## src/rtl/rsa_modexp_stream.sv

```systemverilog
// Streaming RSA modular exponentiation C = M^E mod N with a radix-2 bit-serial
// Montgomery multiplier (R = 2^WIDTH), valid/ready request and response handshakes.
module rsa_modexp_stream #(
    parameter int WIDTH  = 64,
    parameter int E_BITS = 64
) (
    input  logic              clk,
    input  logic              rst,
    input  logic              in_valid,
    output logic              in_ready,
    input  logic [WIDTH-1:0]  M,
    input  logic [E_BITS-1:0] E,
    input  logic [WIDTH-1:0]  N,
    input  logic [WIDTH-1:0]  R2_MOD_N,
    output logic              out_valid,
    input  logic              out_ready,
    output logic [WIDTH-1:0]  C,
    output logic              err,
    output logic              busy
);

    localparam int MC_W = $clog2(WIDTH + 1);
    localparam int EC_W = $clog2(E_BITS + 1);
    localparam logic [MC_W-1:0]  MC_LAST = MC_W'(WIDTH);
    localparam logic [EC_W-1:0]  EC_FULL = EC_W'(E_BITS);
    localparam logic [EC_W-1:0]  EC_ONE  = EC_W'(1);
    localparam logic [WIDTH-1:0] ONE     = WIDTH'(1);
    localparam logic [WIDTH-1:0] THREE   = WIDTH'(3);

    typedef enum logic [3:0] {
        IDLE, CHECK, TOMONT, INIT, SCAN, SQR, MUL, FROMMONT, DONE
    } state_t;

    state_t            state;
    logic [WIDTH-1:0]  m_reg;
    logic [WIDTH-1:0]  n_reg;
    logic [WIDTH-1:0]  r2_reg;
    logic [E_BITS-1:0] e_reg;
    logic [EC_W-1:0]   cnt;
    logic [MC_W-1:0]   mcnt;
    logic [WIDTH+1:0]  s_acc;
    logic [WIDTH-1:0]  a_sh;
    logic [WIDTH-1:0]  b_op;
    logic [WIDTH-1:0]  x_reg;
    logic [WIDTH-1:0]  mbar_reg;
    logic [WIDTH-1:0]  mont_res;
    logic              mont_done;
    logic              mont_active;

    // One reduction step: add A[i]*B, make even with N, halve. Stays below 2N.
    function automatic logic [WIDTH+1:0] mont_step(input logic [WIDTH+1:0] s,
                                                   input logic             a_bit,
                                                   input logic [WIDTH-1:0] b,
                                                   input logic [WIDTH-1:0] n);
        logic [WIDTH+1:0] t;
        t = s + (a_bit ? {2'b00, b} : '0);
        if (t[0])
            t = t + {2'b00, n};
        return t >> 1;
    endfunction

    function automatic logic [WIDTH-1:0] mont_final(input logic [WIDTH+1:0] s,
                                                    input logic [WIDTH-1:0] n);
        logic [WIDTH+1:0] r;
        r = (s >= {2'b00, n}) ? s - {2'b00, n} : s;
        return r[WIDTH-1:0];
    endfunction

    assign mont_res    = mont_final(s_acc, n_reg);
    assign mont_done   = (mcnt == MC_LAST);
    assign mont_active = state inside {TOMONT, INIT, SQR, MUL, FROMMONT};

    always_ff @(posedge clk) begin
        if (rst) begin
            state     <= IDLE;
            in_ready  <= 1'b1;
            out_valid <= 1'b0;
            C         <= '0;
            err       <= 1'b0;
            busy      <= 1'b0;
        end else begin
            // Shared multiplier sequencing; operand loads happen on state exits below.
            if (mont_active) begin
                if (!mont_done) begin
                    s_acc <= mont_step(s_acc, a_sh[0], b_op, n_reg);
                    a_sh  <= a_sh >> 1;
                    mcnt  <= mcnt + MC_W'(1);
                end else begin
                    s_acc <= '0;
                    mcnt  <= '0;
                end
            end

            case (state)
                IDLE: begin
                    if (in_valid && in_ready) begin
                        m_reg    <= M;
                        e_reg    <= E;
                        n_reg    <= N;
                        r2_reg   <= R2_MOD_N;
                        err      <= 1'b0;
                        in_ready <= 1'b0;
                        busy     <= 1'b1;
                        state    <= CHECK;
                    end
                end

                CHECK: begin
                    s_acc <= '0;
                    mcnt  <= '0;
                    cnt   <= EC_FULL;
                    if (!n_reg[0] || (n_reg < THREE) || (m_reg >= n_reg)) begin
                        err   <= 1'b1;
                        C     <= '0;
                        state <= DONE;
                    end else begin
                        a_sh  <= m_reg;
                        b_op  <= r2_reg;
                        state <= TOMONT;
                    end
                end

                TOMONT: begin
                    if (mont_done) begin
                        mbar_reg <= mont_res;
                        a_sh     <= ONE;
                        b_op     <= r2_reg;
                        state    <= INIT;
                    end
                end

                INIT: begin
                    if (mont_done) begin
                        x_reg <= mont_res;
                        if (e_reg[E_BITS-1]) begin
                            a_sh  <= mont_res;
                            b_op  <= mont_res;
                            state <= SQR;
                        end else begin
                            state <= SCAN;
                        end
                    end
                end

                // Leading-zero skip: one cycle per zero, exits on the first set bit.
                SCAN: begin
                    e_reg <= e_reg << 1;
                    cnt   <= cnt - EC_ONE;
                    if (cnt == EC_ONE) begin
                        a_sh  <= x_reg;
                        b_op  <= ONE;
                        state <= FROMMONT;
                    end else if (e_reg[E_BITS-2]) begin
                        a_sh  <= x_reg;
                        b_op  <= x_reg;
                        state <= SQR;
                    end
                end

                SQR, MUL: begin
                    if (mont_done) begin
                        x_reg <= mont_res;
                        a_sh  <= mont_res;
                        if (state == SQR && e_reg[E_BITS-1]) begin
                            b_op  <= mbar_reg;
                            state <= MUL;
                        end else begin
                            e_reg <= e_reg << 1;
                            cnt   <= cnt - EC_ONE;
                            if (cnt == EC_ONE) begin
                                b_op  <= ONE;
                                state <= FROMMONT;
                            end else begin
                                b_op  <= mont_res;
                                state <= SQR;
                            end
                        end
                    end
                end

                FROMMONT: begin
                    if (mont_done) begin
                        C         <= mont_res;
                        out_valid <= 1'b1;
                        state     <= DONE;
                    end
                end

                // Error path arrives with out_valid low and raises it here.
                DONE: begin
                    if (!out_valid) begin
                        out_valid <= 1'b1;
                    end else if (out_ready) begin
                        out_valid <= 1'b0;
                        in_ready  <= 1'b1;
                        busy      <= 1'b0;
                        state     <= IDLE;
                    end
                end

                default: begin
                    state <= IDLE;
                end
            endcase
        end
    end

endmodule

```

## config.mk

```make
export PLATFORM = ihp-sg13g2
export DESIGN_NAME = rsa_modexp_stream
export DESIGN_NICKNAME = d
export VERILOG_FILES = /design/src/rtl/rsa_modexp_stream.sv
export SDC_FILE = /design/constraint.sdc
export NUM_CORES = 2
export LEC_CHECK = 0
export BUFFER_PORTS_ARGS = -buffer_cell sg13g2_buf_4
export CAP_MARGIN = 10
export CELL_PAD_IN_SITES_DETAIL_PLACEMENT = 1
export CELL_PAD_IN_SITES_GLOBAL_PLACEMENT = 1
export CORE_MARGIN = 30
export CORE_UTILIZATION = 45
export CTS_BUF_LIST = sg13g2_buf_8
export CTS_CLUSTER_DIAMETER = 80
export DETAILED_ROUTE_END_ITERATION = 12
export GPL_ROUTABILITY_DRIVEN = 1
export PLACE_DENSITY = 0.83
export SLEW_MARGIN = 30
export SYNTH_ARGS = -nofsm -noshare
export SYNTH_HDL_FRONTEND = slang
export SYNTH_SLANG_ARGS = --single-unit
export TNS_END_PERCENT = 100
```

## constraint.sdc

```tcl
create_clock -name clk -period 4.6 [get_ports clk]
set_clock_uncertainty 0.1 [all_clocks]
set_input_delay 0.69 -clock clk [delete_from_list [all_inputs] [get_ports clk]]
set_output_delay 0.69 -clock clk [all_outputs]
set_load 0.01 [all_outputs]
```

Yosys cells after proc, flatten, opt, wreduce, memory -nomap -nowiden --
Cells that the tools add are included. Widths: inputs -> output; s select.
Storage, ports and cells: bits in registers 664, latch bits 0, memory bits (writable) 0, bits in read-only memories 0, output and inout bits 68, logic and storage cells 142, memories kept 0
Operators by class: $add $sub $neg 5, multiply operators 0, divide/modulo/power cells 0, magnitude comparators 3, equal/unequal tests 22, shift-type cells 0, muxes and demuxes 65, bitwise operators 1, reductions and logical operators 29
Operator list (number):
- $mux 64 | 25
- $pmux 64 s5 | 2
- $pmux 64 s3 | 1
- $add 66x64->66 | 2
- $mux 66 | 2
- $pmux 64 s2 | 1
- $ge 66x64->1 | 1
- $mux 65 | 1
- $ge 64x64->1 | 1
- $lt 64x2->1 const B | 1
- $sub 64x64->64 | 1
- $mux 4 | 10
- $pmux 4 s8 | 1
- $mux 7 | 4
- $ne 2x2->1 const B | 11
- $pmux 7 s3 | 1
- $eq 4x3->1 const B | 4
- $reduce_and 8->1 | 2
- $reduce_and 3->1 | 5
- $mux 1 | 11
- $reduce_bool 2->1 | 5
- $reduce_bool 5->1 | 2
- $eq 4x2->1 const B | 2
- $pmux 1 s2 | 4
- 19 further kinds | 25

Logic depth before layout (Yosys ltp) --
depth in word-level cells 6, mapped depth 42, mapped depth without buffers 31

Worst setup path before layout --
No wires, ideal clock.
kind reg-to-reg, start register a_sh[0], end register s_acc[59], library setup time 0.122 ns, arrival time 4.147 ns, slack 0.231 ns, cell stages (with the launch flop) 39, clock period less this slack 4.369 ns, cell sequence dfrbpq_1 buf_16 buf_8 buf_16 nand2_1 xnor2_1 and3_1 buf_2 and2_1 buf_2 a221oi_1 mux2_1 and2_1 buf_1 xnor2_1 nor4_2 nand4_1 o21ai_1 [3 not listed] a21o_1 buf_4 a21oi_2 o21ai_1 a21o_2 a21oi_2 o21ai_1 a21oi_2 o21ai_1 a22oi_1 o21ai_1 a21o_1 buf_4 a21oi_2 or3_1 a21oi_1 xnor2_1 o21ai_1
On the way: cells in the longest elaborated chain, start to end 6
Ends and longest elaborated chain:
- start, declared | RTL line 42 | logic [WIDTH-1:0] a_sh;
- start signal, assigned | RTL line 86 | a_sh <= a_sh >> 1;
- start signal, assigned | RTL line 117 | a_sh <= m_reg;
- start signal, assigned | RTL line 136 | a_sh <= mont_res;
- $mux 64 * | RTL line 56 | t = s + (a_bit ? {2'b00, b} : '0);
- $add 66x64->66 * | RTL line 56
- $add 66x64->66 | RTL line 58 | t = t + {2'b00, n};
- $mux 66 * | RTL line 57 | if (t[0])
- $mux 65 * | RTL line 84 | if (!mont_done) begin
- $mux 66 * | RTL line 83 | if (mont_active) begin
- end signal, assigned | RTL line 85 | s_acc <= mont_step(s_acc, a_sh[0], b_op, n_reg);
- end, declared | RTL line 41 | logic [WIDTH+1:0] s_acc;
Mark *: on every way between the ends. The rest lies on a longest branch, timed or not. The select of a mux whose other input is x is not followed. A chain may end at the register's enable or synchronous reset.

Final worst setup path --
start register s_acc[3], end register s_acc[61]
On the way: cells in the longest elaborated chain, start to end 5
Ends and longest elaborated chain (RTL line):
- $add 66x64->66 * | 56
- $add 66x64->66 | 58
- $mux 66 * | 57
- $mux 65 * | 84
- $mux 66 * | 83
Marked as above.

==> metrics.txt <==
outcome=complete, but fails checks; failing checks=fanout limit, setup timing; largest net degree at the start of global routing=17; core area=0.1926 mm2; CP Launch Type=register; Syn Inst Count=6200; number of global-route vias before repair=52030; pins over their fanout limit=1; CP max FO=6; Slew Limit Fails=0; GRT Total Usage=13.73%; slowest CP cell=and4_1; max reg flops=65; Worst-Margin Slew=1084 ps; maximum root-to-sink buffer count=3; grt total ovfl=0; Util after Layout=56.20%; mapped cell area=0.08696 mm2; area leader, netlist=dfrbpq_1; DRC Markers=0; Clock Tree Root=buf_8; clock sink count=663; Seq/Total Area, Yosys=37.35%; H-tree levels=4; Leak Pwr=4981 nW; final hold violations=0; # nets final=8434; CTS tree=done; drt initial violations=4167; num rows=116; commonest non-fill, non-tap cell in the layout=buf_1; synthesized area per cell=14.03 um2; maximum VDD drop=0.009878 V; drt pass-1 iters=5; Min-Delay Path Class=register to register; Final Worst Setup Slack=-751.2 ps; Yosys cell types=42; RSZ-0062 raised after global routing=true; final WL=282800 um; Die ar.=0.2496 mm2; share of cells above drive strength 1=13.46%; Antenna Cells=0; fill cell total of the finished layout=13760; Final Critical Period=5351 ps; post-DR vias/cell=6.536; max cap viols=0; RePlAce Congestion=0.5308; CTS hold repair buffers=0; Die Y=499.6 um; initial antenna violation count=0; Skew-Pair Late Insertion Delay=450 ps; final hold slack=182.6 ps; Final Setup Violations=332; fin crit share=116.3%; f_max=186.9 MHz; Die Wd=499.6 um; crit-path max cell delay=260 ps; CP required=4800 ps; FF+latch count, synth=663; area delta synth->final=24.45%; most used cells in the layout excluding fill and tap cells=buf_1 (1269), o21ai_1 (881), tiehi (663), dfrbpq_1 (655), nand2_1 (632); Synth warnings=1; data arrival time of the critical path=5550 ps; endpoint class of the critical path=register; n_taps=0; slew margin rel.=56.77%; Yosys top cell area share=37.35%; Clock transition at path regs=40 ps; Num CTS Buffers=107; I/O pins=328; vias=53590; pwr/cell area=351.8 mW/mm2; wire length per cell=34.48 um; CP most frequent cell=o21ai_1; top cells by area, synth=dfrbpq_1 (37%), o21ai_1 (9.2%), xnor2_1 (5.7%), nand2_1 (5.5%), a21oi_1 (4.8%); DP Wirelength=216000 um; global-route wire length before repair=402300 um; # port buffers=327; Initial Util=45.16%; Biggest register=s_acc; Final ANT Viol Nets=0; Setup CP Type=register to register
==> kinds of logic after synthesis <==
| logic type | Yosys count | share of synthesized area (%) |
|---|---|---|
| xor+xnor | 425 | 7.094 |
| mux | 216 | 4.530 |
| compound gates | 1780 | 20.63 |
| buf+inv | 973 | 9.531 |
| other cells | 1 | 0.008346 |
| flops | 663 | 37.35 |
| simple gates | 2142 | 20.85 |
==> path summary, 6_finish.rpt <==
| path | start | endpoint | slack (ps) | depth (start not counted) |
|---|---|---|---|---|
| max reg2reg | s_acc[3] | s_acc[61] | -750 | 39 |
| min reg2reg | e_reg[61] | e_reg[61] | 180 | 2 |
| min | e_reg[61] | e_reg[61] | 180 | 2 |
| max | s_acc[3] | s_acc[61] | -750 | 39 |
==> critical path, delay by kind of cell, from the launching register on <==
family	cells	cell delay, ps
AOI/OAI and AO/OA	22	2680
xor gates and xnor gates	2	290
buffers and inverters	9	1050
DFF	1	230
and+or+nand+nor	6	880
==> where the power goes <==
| part | total [mW] | internal [mW] | switching (mW) |
|---|---|---|---|
| logic | 21.7 | 9.27 | 12.5 |
| registers | 12.8 | 11.1 | 1.68 |
| clock network | 3.52 | 1.85 | 1.66 |
| total | 38.1 | 22.3 | 15.8 |
==> synth_stat cells <==
cell,instances
and4_1,20
nand3_1,146
inv_1,225
a221oi_1,221
nor2_2,9
nand2_2,2
buf_8,37
nand4_1,65
o21ai_1,881
dfrbpq_1,663
or2_1,59
mux4_1,1
nor3_2,6
nor2b_1,88
a21oi_2,9
and2_1,232
nor3_1,81
a21oi_1,461
tiehi,1
nand2_1,658
xor2_1,83
xnor2_1,342
inv_4,1
or3_1,27
a21o_1,90
buf_2,107
nor2b_2,1
nor2_1,528
nand3b_1,20
mux2_1,215
buf_16,7
inv_2,4
a22oi_1,117
nand2b_1,84
a21o_2,1
nand2b_2,4
nor4_2,5
buf_1,514
or4_1,8
nor4_1,54
buf_4,78
and3_1,45
==> timing repair <==
action                                  4_1_cts  5_1_grt
setup buffers                               249      137
hold endpoints to repair                      0        0
endpoints found under the setup margin      333      342
pin swaps                                   143      276
gates resized for setup                     166      318
==> stage by stage <==
| step | instance area [um2] | instances | setup TNS [ps] | total power [mW] | worst slack, ps |
|---|---|---|---|---|---|
| 6_report | 108200 | 8200 | -114310 | 38.07 | -751.2 |
| 5_1_grt | 108200 | 8200 | -206300 | 40.17 | -1022 |
| 4_1_cts | 106200 | 8177 | -7795 | 35.71 | -226.7 |
| 3_5_place_dp | 100600 | 7795 | -79340 | 30.83 | -1069 |
| 3_3_place_gp | 100600 | 7792 | -47980 | 29.93 | -709.8 |
| 2_1_floorplan | 91770 | 6862 | 0 | 24.54 | 231.0 |
==> final cells by class <==
class / instances / area [um2] / area share (%)
Multi-Input combinational cell: 4563 / 47420 / 43.82
Sequential cell: 663 / 32490 / 30.02
Timing Repair Buffer: 1946 / 19360 / 17.89
Tie cell: 663 / 4812 / 4.446
Clock buffer: 114 / 2689 / 2.484
Inverter: 230 / 1274 / 1.177
Clock inverter: 21 / 174.2 / 0.1609
==> per-layer routing <==
layer,global-route usage (%),up-vias,routed length (um)
Metal4,1.185,33,23270
Metal1,-,25030,-
Metal2,34.15,25650,141300
Metal5,0,-,372
Metal3,20.96,2879,117800
(Power assumes the default switching activity.)
